$ cat src/rtl/riscv_data_apb_bridge_pkg.sv
// Shared types, state encodings and byte-lane helpers for the RISC-V data-port to APB bridge.
package riscv_data_apb_pkg;

  // Bridge FSM state encodings
  localparam logic [2:0] ST_IDLE       = 3'd0;
  localparam logic [2:0] ST_SETUP      = 3'd1;
  localparam logic [2:0] ST_ACCESS     = 3'd2;
  localparam logic [2:0] ST_RMW_SETUP  = 3'd3;
  localparam logic [2:0] ST_RMW_ACCESS = 3'd4;

  // Core data-memory request
  typedef struct packed {
    logic [31:0] address;
    logic [3:0]  byte_enable;
    logic        read_enable;
    logic        write_enable;
    logic [31:0] write_data;
  } data_access_req_t;

  // Core data-memory response; wait_ is the core's stall line
  typedef struct packed {
    logic        wait_;
    logic [31:0] read_data;
  } data_access_resp_t;

  // APB master request
  typedef struct packed {
    logic        psel;
    logic        penable;
    logic        pwrite;
    logic [31:0] paddr;
    logic [31:0] pwdata;
  } apb_request_t;

  // APB target response
  typedef struct packed {
    logic [31:0] prdata;
    logic        pready;
    logic        perr;
  } apb_response_t;

  // Expand a 4-bit byte enable into a 32-bit lane mask
  function automatic logic [31:0] expand_byte_mask(input logic [3:0] be);
    logic [31:0] mask;
    mask = '0;
    for (int i = 0; i < 4; i++) begin
      mask[8*i +: 8] = {8{be[i]}};
    end
    return mask;
  endfunction

  // Merge new lanes into an old word under a lane mask
  function automatic logic [31:0] merge_bytes(input logic [31:0] old_word,
                                              input logic [31:0] new_word,
                                              input logic [31:0] mask);
    return (old_word & ~mask) | (new_word & mask);
  endfunction

endpackage

$ cat src/rtl/riscv_data_apb_bridge_if.sv
// Bus bundle between the core data port, the bridge and the APB target fabric.
interface riscv_data_apb_bridge_if;
  import riscv_data_apb_pkg::*;

  data_access_req_t  data_access_req;
  data_access_resp_t data_access_resp;
  apb_request_t      apb_request;
  apb_response_t     apb_response;

  // Bridge view: APB master toward the fabric, responder toward the core
  modport master (
    input  data_access_req,
    input  apb_response,
    output data_access_resp,
    output apb_request
  );

  // Environment view: core plus APB target
  modport slave (
    output data_access_req,
    output apb_response,
    input  data_access_resp,
    input  apb_request
  );

endinterface

$ cat src/rtl/riscv_data_apb_bridge.sv
// RISC-V data-port to APB master bridge with sub-word read-modify-write,
// ACCESS-phase timeout and sticky error-address capture.
module riscv_data_apb_bridge
  import riscv_data_apb_pkg::*;
#(
  parameter int unsigned TIMEOUT_CYCLES = 255
) (
  input  logic                    clk,
  input  logic                    reset,
  riscv_data_apb_bridge_if.master bus,
  output logic                    access_error,
  output logic [31:0]             error_address
);

  localparam logic [15:0] TIMEOUT_LAST = 16'(TIMEOUT_CYCLES - 1);

  logic [2:0]  state_q, state_d;
  logic [31:0] addr_q, addr_d;
  logic [3:0]  be_q, be_d;
  logic        write_q, write_d;
  logic        psel_q, psel_d;
  logic        penable_q, penable_d;
  logic        pwrite_q, pwrite_d;
  logic [31:0] paddr_q, paddr_d;
  logic [31:0] pwdata_q, pwdata_d;
  logic [15:0] cnt_q, cnt_d;
  logic        access_error_q, access_error_d;
  logic [31:0] error_address_q, error_address_d;

  logic        done;
  logic        flag_error;
  logic        accept;
  logic        timed_out;
  logic        resp_wait;
  logic [31:0] resp_rdata;

  data_access_req_t req;
  apb_response_t    rsp;

  assign req = bus.data_access_req;
  assign rsp = bus.apb_response;

  // Next-state, capture, merge and timeout decisions
  always_comb begin
    state_d         = state_q;
    addr_d          = addr_q;
    be_d            = be_q;
    write_d         = write_q;
    pwrite_d        = pwrite_q;
    paddr_d         = paddr_q;
    pwdata_d        = pwdata_q;
    cnt_d           = cnt_q;
    done            = 1'b0;
    flag_error      = 1'b0;
    resp_rdata      = 32'h0;
    accept          = 1'b0;
    timed_out       = !rsp.pready && (cnt_q == TIMEOUT_LAST);

    case (state_q)
      ST_IDLE: begin
        if (req.write_enable) begin
          if (req.byte_enable != 4'h0) begin
            accept   = 1'b1;
            addr_d   = req.address;
            be_d     = req.byte_enable;
            write_d  = 1'b1;
            paddr_d  = {16'h0, req.address[17:2]};
            pwdata_d = req.write_data;
            if (req.byte_enable == 4'hF) begin
              pwrite_d = 1'b1;
              state_d  = ST_SETUP;
            end else begin
              pwrite_d = 1'b0;
              state_d  = ST_RMW_SETUP;
            end
          end
        end else if (req.read_enable) begin
          accept   = 1'b1;
          addr_d   = req.address;
          be_d     = req.byte_enable;
          write_d  = 1'b0;
          pwrite_d = 1'b0;
          paddr_d  = {16'h0, req.address[17:2]};
          state_d  = ST_SETUP;
        end
      end

      ST_RMW_SETUP: begin
        cnt_d   = 16'h0;
        state_d = ST_RMW_ACCESS;
      end

      ST_RMW_ACCESS: begin
        if (rsp.pready) begin
          if (rsp.perr) begin
            done       = 1'b1;
            flag_error = 1'b1;
            state_d    = ST_IDLE;
          end else begin
            pwdata_d = merge_bytes(rsp.prdata, pwdata_q, expand_byte_mask(be_q));
            pwrite_d = 1'b1;
            state_d  = ST_SETUP;
          end
        end else if (timed_out) begin
          done       = 1'b1;
          flag_error = 1'b1;
          state_d    = ST_IDLE;
        end else begin
          cnt_d = cnt_q + 16'd1;
        end
      end

      ST_SETUP: begin
        cnt_d   = 16'h0;
        state_d = ST_ACCESS;
      end

      ST_ACCESS: begin
        if (rsp.pready) begin
          done       = 1'b1;
          flag_error = rsp.perr;
          resp_rdata = write_q ? 32'h0 : rsp.prdata;
          state_d    = ST_IDLE;
        end else if (timed_out) begin
          done       = 1'b1;
          flag_error = 1'b1;
          state_d    = ST_IDLE;
        end else begin
          cnt_d = cnt_q + 16'd1;
        end
      end

      default: begin
        state_d = ST_IDLE;
      end
    endcase

    resp_wait       = (state_q == ST_IDLE) ? accept : !done;
    psel_d          = (state_d != ST_IDLE);
    penable_d       = (state_d == ST_ACCESS) || (state_d == ST_RMW_ACCESS);
    access_error_d  = flag_error;
    error_address_d = flag_error ? addr_q : error_address_q;
  end

  // State and capture registers; reset abandons any transfer in flight
  always_ff @(posedge clk) begin
    if (reset) begin
      state_q         <= ST_IDLE;
      addr_q          <= 32'h0;
      be_q            <= 4'h0;
      write_q         <= 1'b0;
      psel_q          <= 1'b0;
      penable_q       <= 1'b0;
      pwrite_q        <= 1'b0;
      paddr_q         <= 32'h0;
      pwdata_q        <= 32'h0;
      cnt_q           <= 16'h0;
      access_error_q  <= 1'b0;
      error_address_q <= 32'h0;
    end else begin
      state_q         <= state_d;
      addr_q          <= addr_d;
      be_q            <= be_d;
      write_q         <= write_d;
      psel_q          <= psel_d;
      penable_q       <= penable_d;
      pwrite_q        <= pwrite_d;
      paddr_q         <= paddr_d;
      pwdata_q        <= pwdata_d;
      cnt_q           <= cnt_d;
      access_error_q  <= access_error_d;
      error_address_q <= error_address_d;
    end
  end

  assign bus.apb_request = '{psel:    psel_q,
                             penable: penable_q,
                             pwrite:  pwrite_q,
                             paddr:   paddr_q,
                             pwdata:  pwdata_q};

  assign bus.data_access_resp = '{wait_: resp_wait, read_data: resp_rdata};

  assign access_error  = access_error_q;
  assign error_address = error_address_q;

endmodule
$ cat src/flat_wrapper.sv
// flat-port wrapper written by rule: the top's interface ports become plain ports
module riscv_data_apb_bridge_flat import riscv_data_apb_pkg::*;
#(
  parameter int unsigned TIMEOUT_CYCLES = 255
)
  (clk, reset, access_error, error_address, bus_data_access_req, bus_apb_response, bus_data_access_resp, bus_apb_request);
  riscv_data_apb_bridge_if bus_i ();
  input  logic clk;
  input  logic reset;
  output logic access_error;
  output logic [31:0] error_address;
  input wire logic [$bits(bus_i.data_access_req)-1:0] bus_data_access_req;
  input wire logic [$bits(bus_i.apb_response)-1:0] bus_apb_response;
  output wire logic [$bits(bus_i.data_access_resp)-1:0] bus_data_access_resp;
  output wire logic [$bits(bus_i.apb_request)-1:0] bus_apb_request;
  assign bus_i.data_access_req = bus_data_access_req;
  assign bus_i.apb_response = bus_apb_response;
  assign bus_data_access_resp = bus_i.data_access_resp;
  assign bus_apb_request = bus_i.apb_request;
  riscv_data_apb_bridge #(.TIMEOUT_CYCLES(TIMEOUT_CYCLES)) u_core (.clk(clk), .reset(reset), .bus(bus_i), .access_error(access_error), .error_address(error_address));
endmodule
$ cat config.mk
export PLATFORM = asap7
export DESIGN_NAME = riscv_data_apb_bridge_flat
export DESIGN_NICKNAME = d
export VERILOG_FILES = /design/src/rtl/riscv_data_apb_bridge_pkg.sv /design/src/rtl/riscv_data_apb_bridge_if.sv /design/src/rtl/riscv_data_apb_bridge.sv /design/src/flat_wrapper.sv
export SDC_FILE = /design/constraint.sdc
export NUM_CORES = 1
export LEC_CHECK = 0
export ABC_AREA = 0
export BUFFER_PORTS_ARGS = -buffer_cell BUFx2_ASAP7_75t_R
export CAP_MARGIN = 20
export CORE_AREA = 3 3 16.8 17
export CORNER = TC
export DETAILED_ROUTE_END_ITERATION = 12
export DIE_AREA = 0 0 19.8 20
export GPL_TIMING_DRIVEN = 0
export PLACE_DENSITY_LB_ADDON = 0.2
export SLEW_MARGIN = 20
export SYNTH_ARGS = -nofsm -noshare
export SYNTH_HDL_FRONTEND = slang
export SYNTH_SLANG_ARGS = --single-unit
$ cat constraint.sdc
# times in ps, capacitances in fF
create_clock -name clk -period 337 [get_ports clk]
set_input_delay 16.85 -clock clk [delete_from_list [all_inputs] [get_ports clk]]
set_output_delay 16.85 -clock clk [all_outputs]
set_load 2 [all_outputs]
* After elaboration in Yosys (flattened, before gate mapping)
Index checks and enable logic that the tools add are counted.
Word-level totals: bits in registers 156, input port bits 106, output and inout bits 133, word-level logic and storage cells 99
Operators by class: muxes and demuxes 49, add/sub/neg operators 1, bitwise logic cells 4, reduce and logical (&&, ||, !) cells 16, equality and inequality tests 17
Operators with widths (count):
- $mux 32 | 13
- $and 32x32->32 | 2
- $pmux 32 s2 | 1
- $mux 16 | 2
- $not 32->32 | 1
- $or 32x32->32 | 1
- $pmux 16 s2 | 1
- $mux 1 | 18
- $mux 3 | 6
- $add 16x1->16 const B | 1
- $eq 16x8->1 const B | 1
- $pmux 3 s5 | 1
- $mux 4 | 3
- $ne 2x2->1 const B | 5
- $reduce_and 5->1 | 2
- $eq 3x2->1 const B | 3
- $eq 3x3->1 const B | 2
- $pmux 1 s2 | 3
- $reduce_and 3->1 | 2
- $reduce_bool 2->1 | 3
- $eq 4x4->1 const B | 1
- $ne 2x1->1 const B | 2
- $reduce_bool 4->1 | 1
- $reduce_or 2->1 | 2
- other kinds (9) | 10

* Logic depth before layout (Yosys ltp)
Gate-level depths: netlist of the first run.
word-level depth 7, mapped depth 9

* Worst setup path after synthesis of the first run
OpenSTA, ideal clock, no wires.
kind register to output, start point reg u_core.cnt_q[10], end point out bus_data_access_resp[32], path slack 33.3 ps, required time 320.2 ps, arrival 286.8 ps, buffers on the path 4, stages on the path, launching flop included 10, path through DFFHQNx1 -> BUFx4f -> AND4x1 -> AND5x1 -> AO21x1 -> BUFx6f -> BUFx4f -> AOI22x1 -> OR4x1 -> BUFx2
Between the ends: cells in the longest elaborated chain, start to end 7
Ends and longest elaborated chain:
- from (decl) | RTL line riscv_data_apb_bridge.sv:26 | logic [15:0] cnt_q, cnt_d;
- from (signal assigned) | RTL line riscv_data_apb_bridge.sv:170 | cnt_q <= cnt_d;
- $eq 16x8->1 * | RTL line riscv_data_apb_bridge.sv:57 | timed_out = !rsp.pready && (cnt_q == TIMEOUT_LAST);
- $logic_and 1x1->1 * | RTL line riscv_data_apb_bridge.sv:57
- $mux 1 * | RTL line riscv_data_apb_bridge.sv:104, riscv_data_apb_bridge.sv:124
- $mux 1, on equally long branches | RTL line riscv_data_apb_bridge.sv:119, riscv_data_apb_bridge.sv:94
- $pmux 1 s2 * | RTL line riscv_data_apb_bridge.sv:59 | case (state_q)
- $logic_not 1->1 * | RTL line riscv_data_apb_bridge.sv:138 | resp_wait = (state_q == ST_IDLE) ? accept : !done;
- $mux 1 * | RTL line riscv_data_apb_bridge.sv:138
- to (decl) | RTL line flat_wrapper.sv:14 | output wire logic [$bits(bus_i.data_access_resp)-1:0] bus_data_access_resp;
Every way passes the cells marked *; elsewhere a longest branch is shown, timed or not.

* Worst setup path in the final report of the first run
start point reg u_core.cnt_q[12], end point out bus_data_access_resp[32]
Same word-level chain as after synthesis.

==> results of run 1 <==
-- registers in the layout (all words and copies together) (netlist names) --
| register | flops |
|---|---|
| u_core.state_q | 3 |
| u_core.be_q | 4 |
| u_core.pwdata_q | 32 |
| u_core.pwrite_q | 1 |
| u_core.error_address | 32 |
| u_core.access_error | 1 |
| u_core.write_q | 1 |
| u_core.addr_q | 32 |
| u_core.cnt_q | 16 |
| u_core.psel_q | 1 |
| u_core.penable_q | 1 |
-- layout by cell type, fill, tap and decap left out, drive strengths merged, types with 16 or more instances in the layout --
master,instances
AND2,39
NAND2,37
OA211,110
NOR2,18
INV,129
BUF,551
AND3,46
AO21,68
TIELO,16
OR3,44
DFFHQN,124
-- power by group through the flow --
stage	Sequential [mW]	Combinational [mW]	Clock (mW)
2_1_floorplan	0.540	0.258	0
3_3_place_gp	0.541	0.357	0
3_5_place_dp	0.541	0.358	0
4_1_cts	0.529	0.409	0.507
5_1_grt	0.530	0.435	0.521
6_report	0.529	0.416	0.505
-- stage by stage --
step	instances	cell area, µm²	util	setup slack (ps)
after floorplan	792	94.1	-	33.3
after global placement	1114	113	0.609	-0.500
after detailed placement	1114	113	0.609	-1.39
after CTS	1329	133	0.713	-20.2
after global routing	1346	134	0.722	-17.3
final	1346	134	0.722	-3.57
-- cell type report --
cell class | instances | area (µm²)
inverter | 123 | 5.41
clock buffer | 25 | 5.07
fill | 970 | 51.7
buffer | 96 | 7.73
tap | 100 | 2.92
tie | 16 | 0.700
multi-input combinational | 426 | 43.8
clock inverter | 6 | 0.510
sequential | 124 | 36.2
timing repair buffer | 430 | 31.8
-- critical path: stages (launching register included) --
cell	delay, ps
DFFHQNx1	59
AND4x1	34
AND5x1	44
AO21x2	28
AOI22x1	12
OR4x1	41
BUFx6f	21
-- path summary, 6_finish.rpt --
path,from,end,slack (ps),cells past startpoint
worst max register to register,u_core.cnt_q[1]$_SDFFE_PP0P_,u_core.cnt_q[15]$_SDFFE_PP0P_,8,8
worst min-delay path,bus_data_access_req[36],u_core.be_q[2]$_SDFFE_PP0P_,5,4
worst max-delay path,u_core.cnt_q[12]$_SDFFE_PP0P_,bus_data_access_resp[32],-4,6
worst min register to register,u_core.addr_q[21]$_SDFFE_PP0P_,u_core.error_address[21]$_SDFFE_PP0P_,71,2
-- timing repair --
| action | 4_1_cts | 5_1_grt |
|---|---|---|
| setup buffers | 6 | 16 |
| hold endpoints to repair | 74 | 3 |
| hold buffers | 181 | 3 |
| gates resized for setup | 12 | 14 |
| pin swaps | 3 | 7 |
| gates cloned | 0 | 2 |
| setup endpoints to repair | 31 | 88 |
-- logic make-up (layout without fill, tap and decap cells) --
| family | count (synthesis) | in the layout | synth area share |
|---|---|---|---|
| buffers and inverters | 226 | 680 | 0.145 |
| AOI/OAI and AO/OA | 209 | 209 | 0.256 |
| and+or+nand+nor | 216 | 216 | 0.210 |
| xor gates and xnor gates | 1 | 1 | 0.00172 |
| other | 1 | 16 | 0.000468 |
| DFF | 124 | 124 | 0.387 |
-- metal layers --
layer	share of wire	vias to the layer above
M1	-	3507
M2	0.34	4637
M3	0.44	697
M4	0.14	171
M5	0.080	0
M6	0	0
M7	0	-
==> qor.yml, run 1 <==
global_routing:
  grt_pass1_vias: 8037
  grtUsagem3: 0.163
  grtUsagem2: 0.179
  grt_busiest_layer: "M2"
  overflow: 0
  grtUsagem4: 0.0452
  grt_max_degree: 20
  grt_use_total: 0.0879
  grt_pass1_wl_um: 4410
detailed_routing:
  drt.antenna.violating_nets: 0
  drtPass1Iterations: 4
  via_per_inst: 6.70
  drcViolationCount: 0
  num_vias: 9012
  wl_um: 3050
  drt-m2-wl_um: 1030
  wl_per_cell_um: 2.26
  dr_wl_m4_um: 426
  routed-wl-m3_um: 1340
  drt_iter0_markers: 163
yosys:
  yosys.area.top_type: "DFFHQNx1"
  synthFlopType: "DFFHQNx1"
  async_reset_ff_frac: 0
  ys_seq_area_frac: 0.387
  ys_top_cells_by_area: "DFFHQNx1 (39%), OA211x2 (14%), BUFx2 (6.7%), AO21x1 (6.4%), INVx1 (5.8%)"
  yosysMostFrequentCell: "DFFHQNx1"
  synth_cell_type_count: 36
  syn_area_per_cell_um2: 0.120
  synth_seq_cells: 124
  synth_warnings: 1
  synth_top_area_frac: 0.387
  netlist_area_um2: 93.4
  postSynthCellCount: 777
  ys_top_cells_by_count: "DFFHQNx1 (124), INVx1 (123), OA211x2 (110)"
cells_and_area:
  area_growth_pct: 43.6
  num_antenna_cells: 0
  drive_above_1_share: 0.590
  fin_nets: 1340
floorplan:
  fp.dieW_um: 19.8
  dieArea_um2: 396
  rows: 50
  ios: 239
  core_um2: 186
  die_y_um: 20
  start_util: 0.503
sta:
  timing.setup.tns_ps: -3.57
  tightest_slew_ps: 82.6
  fin_crit_ps: 341
  max_freq_mhz: 2940
  layout_setup_ws_ps: -3.57
  holdWs_ps: 4.65
  skew_ps: 5.41
  setup_viol: 1
  finalCritPeriodShare: 1.01
  hold_viol_final: 0
  drv_slew: 0
  rsz0062_at_grt: "true"
  slew_headroom: 0.742
clocking:
  clock_sinks: 124
  path_clk_slew_ps: 14
  numCtsBuffers: 17
  clk_latency_ps: 85
  cts-root-buf: "BUFx4"
  cts_tree: "built"
  ctsLongestPathBuffers: 2
  htreeDepth: 4
placement:
  place_hpwl_um: 2260
  port_buffers: 222
  gp_congestion: 0.555
power_and_ir_drop:
  irDropWorstVdd_mv: 3.54
  p_seq_frac: 0.365
  p_switching_mw: 0.402
  total_power_mw: 1.45
  p_leak_nw: 132
  internal_power_mw: 1.05
  power_density_nw_per_um2: 10800
  clkPwrFrac: 0.348
  switching_share: 0.278
  power_frac_comb: 0.287
setup_path:
  worstPathArrival_ps: 324
  criticalPathCategory: "reg2out"
  critPathMaxFanout: 3
  end_kind: "output pin"
  start_kind: "flip-flop"
  critPathRequiredTime_ps: 320
status:
  violations: "setup timing"
  status: "finished, violations left"
job:
  maxCapViolCount: 0
hold_path:
  hold_class: "in2reg"
Note: power is estimated with default switching activity, not from simulation.
==> inputs of run 2 (changes only) <==
Settings changed: SETUP_SLACK_MARGIN from default to 2.0.
==> run 2 against run 1 <==
  * The run still ends with setup timing unresolved
  * Clock skew decreased by 0.13 ps
  * Flip-flop and latch count stayed put
  * Final area barely moved
  * Critical endpoint unchanged
  * Largest cell class unchanged
  * Largest power group unchanged
  * Highest routed layer unchanged
==> qor.yml, run 2 (synthesis gave the netlist of run 1 again) <==
sta:
  finalCritPeriodShare: 1.01
  timing.setup.tns_ps: -3.68
  max_freq_mhz: 2940
  layout_setup_ws_ps: -3.68
  drv_slew: 0
  setup_viol: 1
  skew_ps: 5.29
  slew_headroom: 0.731
  fin_crit_ps: 341
  hold_viol_final: 0
  tightest_slew_ps: 86.1
  rsz0062_at_grt: "true"
cells_and_area:
  drive_above_1_share: 0.591
  num_antenna_cells: 0
  fillerInstances: 969
  multi_input_area_um2: 43.8
  layout_commonest_cell: "BUFx2"
  seqCellArea_um2: 36.2
  final_area_um2: 134
  area_growth_pct: 43.6
  most-common-layout-cells: "BUFx2 (485), DFFHQNx1 (123), INVx1 (120)"
  fin_nets: 1340
global_routing:
  grt_pass1_wl_um: 4410
  overflow: 0
  grt_max_degree: 20
  grt_use_total: 0.0879
  grt_pass1_vias: 8037
power_and_ir_drop:
  p_seq_frac: 0.365
  clkPwrFrac: 0.348
  power_frac_comb: 0.287
  total_power_mw: 1.45
  internal_power_mw: 1.05
  p_switching_mw: 0.402
  switching_share: 0.277
  p_leak_nw: 132
  power_density_nw_per_um2: 10800
  irDropWorstVdd_mv: 3.54
clocking:
  clock_sinks: 124
  clk_latency_ps: 84
  numCtsBuffers: 17
  htreeDepth: 4
  cts-root-buf: "BUFx4"
  ctsLongestPathBuffers: 2
  cts_tree: "built"
  path_clk_slew_ps: 14
detailed_routing:
  drt.antenna.violating_nets: 0
  via_per_inst: 6.67
  num_vias: 8983
  drtPass1Iterations: 4
  drt_iter0_markers: 175
  wl_per_cell_um: 2.26
  wl_um: 3040
  drcViolationCount: 0
placement:
  pre_cts_slack_ps: -1.39
  place_hpwl_um: 2260
  gp_congestion: 0.555
  port_buffers: 222
  placed_cell_area_um2: 113
setup_path:
  criticalPathCategory: "reg2out"
  end_kind: "output pin"
  worstPathArrival_ps: 324
  critPathRequiredTime_ps: 320
  start_kind: "flip-flop"
  critPathMaxFanout: 3
floorplan:
  ios: 239
  dieArea_um2: 396
  core_um2: 186
  fp.dieW_um: 19.8
  start_util: 0.503
  die_y_um: 20
  rows: 50
hold_path:
  hold_class: "in2reg"
status:
  status: "finished, violations left"
  violations: "setup timing"
job:
  maxCapViolCount: 0
-- run 2: cell count changes in the layout (fill, tap and decap cells not counted) --
cell / before / now
INVx1: 121 / 120
INVx2: 2 / 3
-- run 2: power by group through the flow --
| stage | registers [mW] | clock network (mW) | logic [mW] |
|---|---|---|---|
| after floorplan | 0.540 | 0 | 0.258 |
| after global placement | 0.541 | 0 | 0.357 |
| after detailed placement | 0.541 | 0 | 0.358 |
| after CTS | 0.529 | 0.507 | 0.409 |
| after global routing | 0.530 | 0.521 | 0.435 |
| final | 0.529 | 0.504 | 0.416 |
-- run 2: path summary, 6_finish.rpt --
kind,slack [ps],start,cells after the start,end
worst min register to register,71,u_core.addr_q[21]$_SDFFE_PP0P_,2,u_core.error_address[21]$_SDFFE_PP0P_
worst max-delay path,-4,u_core.cnt_q[12]$_SDFFE_PP0P_,6,bus_data_access_resp[32]
worst min-delay path,5,bus_data_access_req[36],4,u_core.be_q[2]$_SDFFE_PP0P_
worst max register to register,11,u_core.cnt_q[1]$_SDFFE_PP0P_,8,u_core.cnt_q[15]$_SDFFE_PP0P_
-- run 2: per-layer routing --
metal / GRT usage / vias to the layer above / routed length [µm]
M3: 0.163 / 672 / 1340
M1: - / 3507 / -
M2: 0.179 / 4636 / 1030
M5: 0.0459 / 0 / 245
M6: 0 / 0 / 0
M7: 0 / - / 0
M4: 0.0452 / 168 / 423
-- run 2: layout make-up --
cell class                 count  share of cell area
buffer                        96              0.0576
clock buffer                  25              0.0378
clock inverter                 6             0.00380
inverter                     123              0.0404
multi-input combinational    426               0.327
sequential                   124               0.270
tap                          100              0.0217
tie                           16             0.00522
timing repair buffer         430               0.237
-- run 2: repair_timing --
action / 4_1_cts / 5_1_grt
gates resized for setup: 13 / 14
cloned: 0 / 2
setup buffers: 6 / 16
hold buffers: 181 / 3
pin swaps: 3 / 8
endpoints found under the setup margin: 31 / 92
endpoints found under the hold margin: 74 / 3
-- run 2: stage by stage --
step                      utilization  hold slack, ps  cells
final                           0.722            4.70   1346
after global routing            0.722            1.11   1346
after CTS                       0.714           0.203   1329
after detailed placement        0.609            52.8   1114
after global placement          0.609            52.6   1114
after floorplan                     -            31.3    792
-- run 2: worst max-delay path, stage by stage (launching register included) --
cell      delay, ps
DFFHQNx1         59
AND4x1           34
AND5x1           44
AO21x2           28
AOI22x1          12
OR4x1            41
BUFx6f           21
==> inputs of run 3 (changes only) <==
Settings changed: CORE_AREA 3 3 16.8 17 to 3 3 16.1 16.3, DIE_AREA 0 0 19.8 20 to 0 0 19.1 19.3.
Clock period 337 ps to 398 ps, I/O delays scaled along.
==> run 3 against run 2 <==
  * The run now ends clean
  * Wire length stayed put
  * Power is 14% lower
  * Count of clock-buffer cells in the layout is 1 lower
  * Setup slack better by 20 ps
  * Final cell count is 3.7% lower
  * Sequential share of layout area is 0.70 points higher
  * Clock skew is 0.75 ps higher
  * Critical endpoint unchanged
  * Highest routed layer unchanged
==> qor.yml, run 3 (synthesis gave the netlist of run 1 again) <==
clocking:
  clk_latency_ps: 85
  ctsLongestPathBuffers: 2
  path_clk_slew_ps: 15
  clock_sinks: 124
  cts_tree: "built"
  htreeDepth: 4
  cts-root-buf: "BUFx4"
  numCtsBuffers: 17
sta:
  timing.setup.tns_ps: 0
  holdWs_ps: 2.54
  layout_setup_ws_ps: 16.0
  tightest_slew_ps: 87.9
  slew_headroom: 0.725
  skew_ps: 6.04
  max_freq_mhz: 2620
  rsz0062_at_grt: "false"
  finalCritPeriodShare: 0.960
  setup_viol: 0
  hold_viol_final: 0
  fin_crit_ps: 382
  drv_slew: 0
power_and_ir_drop:
  power_frac_comb: 0.269
  power_density_nw_per_um2: 9530
  p_switching_mw: 0.346
  switching_share: 0.278
  p_seq_frac: 0.359
  internal_power_mw: 0.899
  clkPwrFrac: 0.372
  irDropWorstVdd_mv: 3.59
  p_leak_nw: 126
detailed_routing:
  drt.antenna.violating_nets: 0
  drt_iter0_markers: 132
  wl_um: 3040
  wl_per_cell_um: 2.35
  num_vias: 8833
  drtPass1Iterations: 4
  via_per_inst: 6.82
  drcViolationCount: 0
setup_path:
  end_kind: "output pin"
  worstPathArrival_ps: 362
  start_kind: "flip-flop"
  rrSetupSlack_ps: 62
  critPathMaxFanout: 2
  critPathRequiredTime_ps: 378
  criticalPathCategory: "reg2out"
floorplan:
  rows: 48
  dieArea_um2: 369
  core_um2: 169
  fp.dieW_um: 19.1
  die_y_um: 19.3
  start_util: 0.552
  ios: 239
cells_and_area:
  layout_commonest_cell: "BUFx2"
  multi_input_area_um2: 43.7
  seqCellArea_um2: 36.2
  most-common-layout-cells: "BUFx2 (459), DFFHQNx1 (124), INVx1 (123)"
  fin_nets: 1294
  drive_above_1_share: 0.570
  final-instance-count-excl-fill: 1296
  area_growth_pct: 39.9
  num_antenna_cells: 0
  fillerInstances: 808
global_routing:
  grt_pass1_vias: 8022
  grt_max_degree: 20
  grt_pass1_wl_um: 4400
  grt_use_total: 0.0945
  overflow: 0
job:
  maxCapViolCount: 0
placement:
  place_hpwl_um: 2230
  gp_congestion: 0.590
  placedCellCount: 1110
  pre_cts_slack_ps: 50.4
  port_buffers: 222
status:
  status: "complete, no violations"
hold_path:
  hold_class: "in2reg"
[run 3: changes by cell type in the layout (fill, tap and decap cells not counted), moves of 2 or more]
cell / change
BUFx2: -26
BUFx3: -17
BUFx4f: -3
BUFx6f: -3
INVx1: +3
INVx2: -3
INVx3: -2
[run 3: path summary, 6_finish.rpt]
kind	depth (start not counted)	from	endpoint
setup / recovery	9	u_core.cnt_q[10]$_SDFFE_PP0P_	bus_data_access_resp[32]
hold reg to reg	2	u_core.write_q$_SDFFE_PP0P_	u_core.write_q$_SDFFE_PP0P_
hold / removal	4	bus_apb_response[13]	u_core.pwdata_q[11]$_SDFFE_PP0P_
setup reg to reg	9	u_core.cnt_q[10]$_SDFFE_PP0P_	u_core.error_address[4]$_SDFFE_PP0P_
[run 3: critical path, cell delays in order (launching register included)]
cell and delay (ps):
DFFHQNx1 54, BUFx6f 20, AND4x1 32, AND5x1 41, AO21x1 23, BUFx6f 18, AOI22x1 10, OR4x1 37
BUFx2 21, BUFx2 21
[run 3: power groups by stage]
stage | Combinational, mW | Sequential, mW | Clock (mW)
final | 0.336 | 0.447 | 0.463
after global routing | 0.351 | 0.448 | 0.477
after CTS | 0.327 | 0.447 | 0.464
after detailed placement | 0.302 | 0.458 | 0
after global placement | 0.302 | 0.458 | 0
after floorplan | 0.219 | 0.457 | 0
[run 3: layout make-up]
cell class,count,area share
Inverter,123,0.0412
Sequential cell,124,0.277
Buffer,101,0.0610
Tap cell,96,0.0214
Timing Repair Buffer,379,0.212
Multi-Input combinational cell,426,0.334
Clock inverter,7,0.00691
Clock buffer,24,0.0414
Tie cell,16,0.00535
[run 3: metal layers]
metal	share of wire	global-route usage	routed length (µm)	vias to the layer above
M6	0	0	0	0
M5	0.079	0.0444	239	0
M7	0	0	0	-
M1	-	-	-	3415
M3	0.46	0.189	1410	712
M4	0.12	0.0396	372	165
M2	0.34	0.188	1020	4541
[run 3: through the flow]
stage | power (mW) | cell area (µm²) | util
floorplan | 0.675 | 94.1 | -
global placement | 0.760 | 113 | 0.668
detailed placement | 0.761 | 113 | 0.668
CTS | 1.24 | 128 | 0.758
global route | 1.28 | 131 | 0.772
finish | 1.25 | 131 | 0.772
[run 3: what timing repair did]
action                     CTS  global route
hold buffers               123            29
pin swaps                    0             3
setup endpoints to repair    1             1
setup buffers                3             2
resized for setup            1             0
hold endpoints to repair    74            29
